===== src/rtl/fetch_unit.sv =====
// Instruction fetch stage: owns the PC, fetches words over a req/rvalid handshake,
// buffers them in a small FIFO and hands {instr, pc} to decode over valid/ready.
module fetch_unit #(
  parameter logic [31:0] RESET_PC = 32'h0000_0000,
  parameter int          DEPTH    = 2
) (
  input  logic        clk,
  input  logic        reset_n,
  output logic        imem_req,
  output logic [31:0] imem_addr,
  input  logic        imem_rvalid,
  input  logic [31:0] imem_rdata,
  input  logic        redirect,
  input  logic [31:0] redirect_pc,
  output logic [31:0] instr,
  output logic [31:0] instr_pc,
  output logic [31:0] instr_pcplus4,
  output logic        instr_valid,
  input  logic        instr_ready
);

  localparam int PW = $clog2(DEPTH);
  localparam int CW = PW + 1;

  typedef enum logic [1:0] {IDLE, FETCH, DROP} state_t;

  state_t        state;
  logic [31:0]   fetch_pc;
  logic [31:0]   req_addr;
  logic [31:0]   mem_instr [DEPTH];
  logic [31:0]   mem_pc    [DEPTH];
  logic [PW-1:0] wr_ptr;
  logic [PW-1:0] rd_ptr;
  logic [CW-1:0] count;
  logic [CW-1:0] count_next;
  logic          push;
  logic          pop;
  logic          room;
  logic [31:0]   redir_pc;

  assign redir_pc      = redirect_pc & 32'hFFFF_FFFC;
  assign imem_req      = (state == FETCH) || (state == DROP);
  assign imem_addr     = req_addr;
  assign instr_valid   = (count != '0);
  assign instr         = mem_instr[rd_ptr];
  assign instr_pc      = mem_pc[rd_ptr];
  assign instr_pcplus4 = instr_pc + 32'd4;

  always_comb begin
    pop        = instr_valid & instr_ready;
    push       = (state == FETCH) & imem_rvalid & ~redirect;
    count_next = count + CW'(push) - CW'(pop);
    room       = (count_next < CW'(DEPTH));
  end

  // A redirect flushes the buffer and wins over any push or pop in that cycle.
  always_ff @(posedge clk or negedge reset_n) begin
    if (!reset_n) begin
      wr_ptr <= '0;
      rd_ptr <= '0;
      count  <= '0;
      // NOTE: the entries are cleared so instr/instr_pc read 0 out of reset;
      // only acceptable because the buffer is a handful of flops, not a RAM.
      for (int i = 0; i < DEPTH; i++) begin
        mem_instr[i] <= '0;
        mem_pc[i]    <= '0;
      end
    end else if (redirect) begin
      wr_ptr <= '0;
      rd_ptr <= '0;
      count  <= '0;
    end else begin
      if (push) begin
        mem_instr[wr_ptr] <= imem_rdata;
        mem_pc[wr_ptr]    <= req_addr;
        wr_ptr            <= wr_ptr + PW'(1);
      end
      if (pop) begin
        rd_ptr <= rd_ptr + PW'(1);
      end
      count <= count_next;
    end
  end

  // NOTE: non-blocking assignments throughout so every register samples
  // pre-edge values regardless of statement order.
  always_ff @(posedge clk or negedge reset_n) begin
    if (!reset_n) begin
      state    <= IDLE;
      fetch_pc <= RESET_PC;
      req_addr <= RESET_PC;
    end else begin
      case (state)
        IDLE: begin
          if (redirect) begin
            fetch_pc <= redir_pc;
            req_addr <= redir_pc;
            state    <= FETCH;
          end else if (room) begin
            req_addr <= fetch_pc;
            state    <= FETCH;
          end
        end
        FETCH: begin
          if (redirect && imem_rvalid) begin
            fetch_pc <= redir_pc;
            req_addr <= redir_pc;
          end else if (redirect) begin
            // The old request must still complete; its data is dropped in DROP.
            fetch_pc <= redir_pc;
            state    <= DROP;
          end else if (imem_rvalid) begin
            fetch_pc <= req_addr + 32'd4;
            if (room) begin
              req_addr <= req_addr + 32'd4;
            end else begin
              state <= IDLE;
            end
          end
        end
        DROP: begin
          if (redirect) begin
            fetch_pc <= redir_pc;
          end
          if (imem_rvalid) begin
            req_addr <= redirect ? redir_pc : fetch_pc;
            state    <= FETCH;
          end
        end
        default: state <= IDLE;
      endcase
    end
  end

endmodule

===== config.mk =====
export PLATFORM = ihp-sg13g2
export DESIGN_NAME = fetch_unit
export DESIGN_NICKNAME = d
export VERILOG_FILES = /design/src/rtl/fetch_unit.sv
export SDC_FILE = /design/constraint.sdc
export NUM_CORES = 1
export LEC_CHECK = 0
export BUFFER_PORTS_ARGS = -buffer_cell sg13g2_buf_2
export CORE_ASPECT_RATIO = 1.75
export CORE_MARGIN = 20
export CORE_UTILIZATION = 58
export CTS_BUF_LIST = sg13g2_buf_8
export DETAILED_ROUTE_END_ITERATION = 12
export PLACE_DENSITY = 0.84
export SLEW_MARGIN = 20
export SYNTH_ARGS = -nofsm -noshare
export SYNTH_HDL_FRONTEND = slang
export SYNTH_SLANG_ARGS = --single-unit

===== constraint.sdc =====
create_clock -name clk -period 2.1 [get_ports clk]
set_clock_uncertainty 0.1 [all_clocks]
set_input_delay 0.42 -clock clk [delete_from_list [all_inputs] [get_ports clk]]
set_output_delay 0.42 -clock clk [all_outputs]
set_load 0.01 [all_outputs]

# Word level (Yosys, flattened, before mapping)
# Cells that the tools add are included.
# word_totals
reg_bits	198
input_bits	69
output_inout_bits	130
wordCells	87
# classes
add_sub_neg	6
magnitude_cmp	4
n_eq_ne	11
n_mux	36
bitwise	6
reduce_logical	14
# ops
operator	n
32-bit two-way mux	18
64-bit bitwise mux	2
32-bit one-hot mux with 3 select lines	1
32-bit by 3-bit adder with 32-bit output, second input constant	2
32-bit one-hot mux with 2 select lines	1
32-bit demux with 1-bit select	1
2-bit two-way mux	8
3-bit by 2-bit inequality test with 1-bit output, second input constant	3
3-bit inequality test, second input constant	3
2-bit nonzero test	4
2-bit one-hot mux with 3 select lines	1
6-bit AND reduction	1
5-bit AND reduction	1
2-bit >= comparator, second input constant	2
1-bit two-way mux	4
2-bit inequality test, second input constant	2
4-bit by 3-bit inequality test with 1-bit output, second input constant	1
1-bit inverter with 2-bit output	2
2-bit AND reduction	2
1-bit AND	3
3-bit nonzero test	1
1-bit adder, second input constant	2
2-bit by 1-bit adder with 2-bit output	1
2-bit by 1-bit equality test with 1-bit output, second input constant	1
9 further kinds	10

# Longest topological paths before layout
# Gate-level depths: netlist of run 1.
# depth
depth_word	11
ltp_mapped	11
mapped_depth_nobuf	7

# Least setup slack after synthesis of run 1
# OpenSTA, ideal clock, no wires.
# synth_timing
path_kind	register to output
from	reg rd_ptr
to	out instr_pcplus4[28]
t_arrival_ns	1.309
required_time_ns	1.580
setup_slack_ns	0.271
stages_incl_launch_ff	10
path_buffers	3
cell_sequence	dfrbpq_1 > buf_8 > nand2b_1 > o21ai_1 > nand4_1 > buf_4 > nor3_2 > buf_8 > nand4_1 > xnor2_1
# synth_via
elab_chain_len	5
# synth_lines
element	line	text
start: declaration	33	logic [PW-1:0] rd_ptr;
start signal: assignment	79	rd_ptr <= rd_ptr + PW'(1);
1-bit inverter with 2-bit output (not written as such)	46	assign instr_pc = mem_pc[rd_ptr];
32-bit two-way mux (not written as such) (3 in a row)	46	
32-bit by 3-bit adder with 32-bit output	47	assign instr_pcplus4 = instr_pc + 32'd4;
end: declaration	17	output logic [31:0] instr_pcplus4,
# Every way passes these cells. The select of a mux whose other input is x is not followed.

# Final worst setup path of run 1
# layout_timing
from	reg rd_ptr
to	out instr_pcplus4[21]
# Same word-level chain as after synthesis.

==> results.sh, run 1 <==
export IMPL_hold_viol_final=0
export IMPL_fillers=1427
export IMPL_clock_sinks=198
export IMPL_synth_main_ff_cell="dfrbpq_1"
export IMPL_violations="max-fanout violations, negative setup slack"
export IMPL_cts_htree_levels=5
export IMPL_syn2layout_area_growth_pct=19.6
export IMPL_setup_viol=20
export IMPL_fin_crit_sh_pct=109
export IMPL_worst_slack_ns=-0.192
export IMPL_pin_count=199
export IMPL_grt_util_metal2_pct=29.4
export IMPL_r2r_slack_ns=0.23
export IMPL_mostFrequentLayoutCell="buf_2"
export IMPL_wl_per_cell_um=31.2
export IMPL_maxClockFrequency_mhz=436
export IMPL_nWellTaps=0
export IMPL_crit_type="reg2out"
export IMPL_drive_gt1_share_pct=24.3
export IMPL_synth_compound_gate_area_share_pct=10.7
export IMPL_use_metal3_pct=15.7
export IMPL_setup_worst_path_start_class="flip-flop"
export IMPL_die_w_um=178
export IMPL_path_clk_slew_ns=0.03
export IMPL_drc=0
export IMPL_vias=8815
export IMPL_status="complete, but fails checks"
export IMPL_synth_avg_cell_area_um2=19.2
export IMPL_min_period_ns=2.29
export IMPL_crit_chain="buf_8, nand3b_1, buf_1, a22oi_1, nand2_2, buf_1, nor4_2, buf_2, nor2b_2, xnor2_1, buf_2"
export IMPL_syn_area_um2=19400
export IMPL_vdd_drop_max_v=0.0103
export IMPL_synth_xor_area_share_pct=4.28
export IMPL_netlist_area_leader_share_pct=50.1
export IMPL_power_frac_clock_pct=19.9
export IMPL_finalWirelength_mm=42.3
export IMPL_nets=1420
export IMPL_port_buffers=196
export IMPL_clock_latency_ns=0.31
export IMPL_final_cell_mix="228 x buf_2, 197 x dfrbpq_1, 187 x mux2_1"
export IMPL_grt_pass1_wl_mm=63.5
export IMPL_cp_required_ns=1.58
export IMPL_dr_first_iter_drc_count=630
export IMPL_start_util_pct=59.0
export IMPL_hp_class="in2reg"
export IMPL_busiest_layer="Metal2"
export IMPL_combPwrFrac_pct=25.7
export IMPL_reg2reg_from="imem_addr[4]"
export IMPL_grt_max_degree=17
export IMPL_die_area_um2=50200
export IMPL_rsz0062_at_grt="yes"
export IMPL_synth_seq_area_share_pct=50.1
export IMPL_clockBufferDepth=3
export IMPL_cp_arrival_ns=1.77
export IMPL_synthCells=1008
export IMPL_synth_simple_area_share_pct=10.8
export IMPL_yosys_warnings=1
export IMPL_cp_max_fo=7
export IMPL_synth_area_leaders="dfrbpq_1 50%, mux2_1 18%, o21ai_1 4.2%, xnor2_1 2.9%, a22oi_1 2.7%"
export IMPL_slew_viol_final=0
export IMPL_grt_ovfl_total=0
export IMPL_cp_num_buf_inv=5
export IMPL_synth_mux_area_share_pct=17.9
export IMPL_cts_made_buffers=49
export IMPL_leakage_nw=788
export IMPL_gp_congestion=0.516
export IMPL_place_inst=1262
export IMPL_antenna_found_initial=0
export IMPL_path_delay_family="buffers and inverters"
export IMPL_p_sw_mw=3.36
export IMPL_drv_fanout=1
export IMPL_drt_first_pass_iters=5
export IMPL_hpwl_mm=32.9
export IMPL_p_int_mw=10.5
export IMPL_cts_tree="built"
export IMPL_slowest_stage="dfrbpq_2"
export IMPL_final_cells=1355
export IMPL_rows=63
export IMPL_grt_util_metal4_pct=0.485
export IMPL_ys_ff_latch=198
export IMPL_ys_types=33
export IMPL_cts_root_buf="buf_8"
export IMPL_tightest_slew_ns=0.388
export IMPL_crit_start="rd_ptr"
export IMPL_syn_num_nets=1077
export IMPL_via_per_inst=6.51
export IMPL_synth_comb_area_leader="multiplexers"
export IMPL_maxSlewHeadroom_pct=84.5
export IMPL_core_area_um2=32800
export IMPL_insertedDiodeCount=0
export IMPL_worstHoldStart="imem_rvalid"
export IMPL_grt_pass1_vias=8815
export IMPL_fin_util_pct=70.5
export IMPL_grt_use_total_pct=11.0
export IMPL_cts_hold_buf=0
export IMPL_drv_cap=0
export IMPL_cpPeakStageDelay_ns=0.24
export IMPL_p_seq_share_pct=54.4
export IMPL_yosysTopAreaCell="dfrbpq_1"
export IMPL_end_kind="output pin"
export IMPL_powerDensity_nw_per_um2=597
export IMPL_antenna_left=0
export IMPL_die_y_um=282
export IMPL_swShare_pct=24.3
## power groups by stage
| stage | Clock (mW) | Combinational (mW) | Sequential, mW |
|---|---|---|---|
| 6_report | 2.75 | 3.56 | 7.51 |
| 5_1_grt | 2.89 | 3.86 | 7.63 |
| 4_1_cts | 2.75 | 3.55 | 7.52 |
| 3_5_place_dp | 0 | 3.39 | 7.56 |
| 3_3_place_gp | 0 | 3.32 | 7.49 |
| 2_1_floorplan | 0 | 2.23 | 7.31 |
## area by class of cell
class | instances | area, µm² | area share [%]
clock buffers | 49 | 1160 | 4.99
inverters | 25 | 136 | 0.588
multi-input cells | 685 | 8550 | 37.0
flip-flops and latches | 198 | 9700 | 41.9
clock inverters | 6 | 32.7 | 0.141
repair buffers | 392 | 3560 | 15.4
## timing repair
action,CTS,global route
setup endpoints to repair,29,30
gates resized for setup,37,18
pin swaps,21,6
setup buffers,43,7
## stage by stage
step / instance area, µm² / hold WS (ns) / worst slack [ns] / setup TNS (ns) / power [mW]
floorplan: 19400 / 0.174 / 0.271 / 0 / 9.54
global placement: 21400 / 0.185 / 0.0689 / 0 / 10.8
detailed placement: 21400 / 0.195 / -0.0272 / -0.0272 / 10.9
CTS: 23000 / 0.135 / -0.121 / -1.45 / 13.8
global route: 23100 / 0.137 / -0.300 / -4.61 / 14.4
finish: 23100 / 0.156 / -0.192 / -2.08 / 13.8
## worst paths after layout
kind | depth (start not counted) | end
worst min-delay path | 2 | state[1]
worst max register to register | 8 | imem_addr[26]
min in group asynchronous | 2 | mem_instr[32]
worst max-delay path | 11 | instr_pcplus4[21]
worst min register to register | 2 | fetch_pc[1]
max in group asynchronous | 4 | mem_pc[33]
## state kept, by name (all words and copies together), names as in the netlist
name,count
imem_addr,32
rd_ptr,1
count,2
mem_instr,64
state,2
mem_pc,64
wr_ptr,1
fetch_pc,32
## synthesized netlist by cell type (7+ instances only)
library cell,number
nor2b_1,18
nor2_1,41
and3_1,7
xnor2_1,38
a21o_1,15
and2_1,11
nor4_1,7
buf_4,13
nand3b_1,8
mux2_1,191
dfrbpq_1,198
nand3_1,16
nand2_1,65
inv_1,25
nand4_1,14
a21oi_1,45
xor2_1,19
buf_8,11
o21ai_1,90
nor3_1,13
buf_1,44
a221oi_1,9
nand2b_1,10
buf_2,32
a22oi_1,49
## routing by layer
layer	routed length, µm	vias to the layer above
Metal3	17200	328
Metal2	22700	4054
Metal4	2340	2
Metal1	-	4431
Metal5	14	-
## cell families (layout without fill, tap and decap cells)
kind of cell | Yosys count | after routing
AOI/OAI and AO/OA | 208 | 208
and+or+nand+nor | 229 | 229
xor gates and xnor gates | 57 | 57
muxes | 191 | 191
DFF | 198 | 198
buffers and inverters | 125 | 472
(Power assumes the default switching activity.)
==> run 2, diff against run 1 <==
SKIP_CTS_REPAIR_TIMING = 1   (was unset)
==> run 2 against run 1 <==
Net effect:
- the flow still finishes with violations (max-fanout violations, negative setup slack)
- wire length is 2.4% lower
- via count shrank 2.0%
- register-to-register slack is essentially flat
- largest power group unchanged
==> results.sh, run 2 (synthesis gave the netlist of run 1 again) <==
export IMPL_status="complete, but fails checks"
export IMPL_violations="max-fanout violations, negative setup slack"
export IMPL_grt_pass1_wl_mm=62.3
export IMPL_setup_worst_path_start_class="flip-flop"
export IMPL_antenna_left=0
export IMPL_cp_num_buf_inv=5
export IMPL_hp_class="in2reg"
export IMPL_setup_viol=18
export IMPL_vias=8639
export IMPL_rsz0062_at_grt="yes"
export IMPL_slew_viol_final=0
export IMPL_cts_tree="built"
export IMPL_hpwl_mm=32.9
export IMPL_path_clk_slew_ns=0.03
export IMPL_drv_fanout=1
export IMPL_vdd_drop_max_v=0.00893
export IMPL_nWellTaps=0
export IMPL_leakage_nw=802
export IMPL_die_area_um2=50200
export IMPL_end_kind="output pin"
export IMPL_grt_max_degree=17
export IMPL_final_cell_mix="224 x buf_2, 197 x dfrbpq_1, 189 x mux2_1"
export IMPL_grt_ovfl_total=0
export IMPL_fillers=1453
export IMPL_metal4_length_mm=2.31
export IMPL_rows=63
export IMPL_die_y_um=282
export IMPL_drt_first_pass_iters=5
export IMPL_slowest_stage="dfrbpq_2"
export IMPL_tightest_slew_ns=0.395
export IMPL_path_delay_family="buffers and inverters"
export IMPL_die_w_um=178
export IMPL_worst_slack_ns=-0.172
export IMPL_grt_pass1_vias=8612
export IMPL_wl_metal2_mm=21.9
export IMPL_syn2layout_area_growth_pct=17.5
export IMPL_wl_metal3_mm=17.0
export IMPL_top_regs="mem_instr (64), mem_pc (64)"
export IMPL_gp_congestion=0.516
export IMPL_crit_type="reg2out"
export IMPL_maxSlewHeadroom_pct=84.3
export IMPL_cpPeakStageDelay_ns=0.23
export IMPL_pin_count=199
export IMPL_drive_gt1_share_pct=23.1
export IMPL_antenna_found_initial=0
export IMPL_mostFrequentLayoutCell="buf_2"
export IMPL_finalWirelength_mm=41.3
export IMPL_total_power_mw=13.7
export IMPL_maxClockFrequency_mhz=440
export IMPL_hold_viol_final=0
export IMPL_min_period_ns=2.27
export IMPL_cts_htree_levels=5
export IMPL_cp_common_cell="buf_2"
export IMPL_cts_made_buffers=49
export IMPL_port_buffers=196
export IMPL_fin_util_pct=69.3
export IMPL_cts_root_buf="buf_8"
export IMPL_drc=0
export IMPL_cp_arrival_ns=1.75
export IMPL_fin_crit_sh_pct=108
export IMPL_place_inst=1262
export IMPL_clockBufferDepth=3
export IMPL_fin_setup_tns_ns=-1.82
export IMPL_drv_cap=0
export IMPL_cp_max_fo=7
export IMPL_powerDensity_nw_per_um2=601
export IMPL_crit_chain="buf_2, mux2_2, nand4_1, buf_4, buf_1, nor4_2, buf_2, nor2b_2, xnor2_1, buf_2"
export IMPL_via_per_inst=6.52
export IMPL_wl_per_cell_um=31.1
export IMPL_clock_sinks=198
export IMPL_cp_required_ns=1.58
export IMPL_start_util_pct=59.0
export IMPL_timing_hold_ws_ns=0.160
export IMPL_nets=1391
export IMPL_grt_use_total_pct=10.8
export IMPL_core_area_um2=32800
export IMPL_clock_latency_ns=0.31
export IMPL_insertedDiodeCount=0
export IMPL_dr_first_iter_drc_count=631
export IMPL_final_cells=1326
run 2: changes by cell type in the layout (fill, tap and decap cells not counted), moves of 2 or more:
cell,change
buf_1,-20
nand2_1,+7
nand2_2,-7
buf_2,-4
a21oi_1,+3
a21oi_2,-3
buf_8,-3
buf_16,-2
mux2_1,+2
mux2_2,-2
run 2: worst reg2reg max path, delay by kind of cell (launching register included):
family / cells / stage delay, ns
AOI/OAI and AO/OA: 2 / 0.18
and+or+nand+nor: 4 / 0.87
buffers and inverters: 2 / 0.32
DFF: 1 / 0.26
run 2: cell type report:
type	instances	area, µm²	area share (%)
clock buffers	49	1160	5.08
inverters	25	136	0.598
repair buffers	363	3220	14.1
multi-input cells	685	8500	37.4
flip-flops and latches	198	9700	42.7
clock inverters	6	32.7	0.144
run 2: worst paths after layout:
path | depth (start not counted) | start | end | slack, ns
max in group asynchronous | 4 | reset_n | mem_pc[33] | 0.98
worst max register to register | 8 | imem_addr[4] | imem_addr[26] | 0.23
worst min-delay path | 2 | imem_rvalid | state[1] | 0.16
worst min register to register | 2 | fetch_pc[1] | fetch_pc[1] | 0.20
worst max-delay path | 10 | rd_ptr | instr_pcplus4[21] | -0.17
min in group asynchronous | 2 | reset_n | mem_instr[32] | 0.40
run 2: per-stage QoR:
step | setup WS (ns) | instance area [µm²]
floorplan | 0.271 | 19400
global placement | 0.0689 | 21400
detailed placement | -0.0272 | 21400
CTS | -0.372 | 22600
global route | -0.291 | 22700
finish | -0.172 | 22700
run 2: per-layer routing:
layer / vias to the layer above / global-route usage [%] / part of all wire [%]
Metal2: 3947 / 28.8 / 53
Metal1: 4366 / - / -
Metal5: - / 0 / 0.027
Metal3: 324 / 15.6 / 41
Metal4: 2 / 0.361 / 5.6
run 2: power by group:
group          internal (mW)  total, mW  switching (mW)
Clock                   1.72       2.74            1.02
Sequential              6.89       7.51           0.612
Combinational           1.77       3.43            1.66
Total                   10.4       13.7            3.29
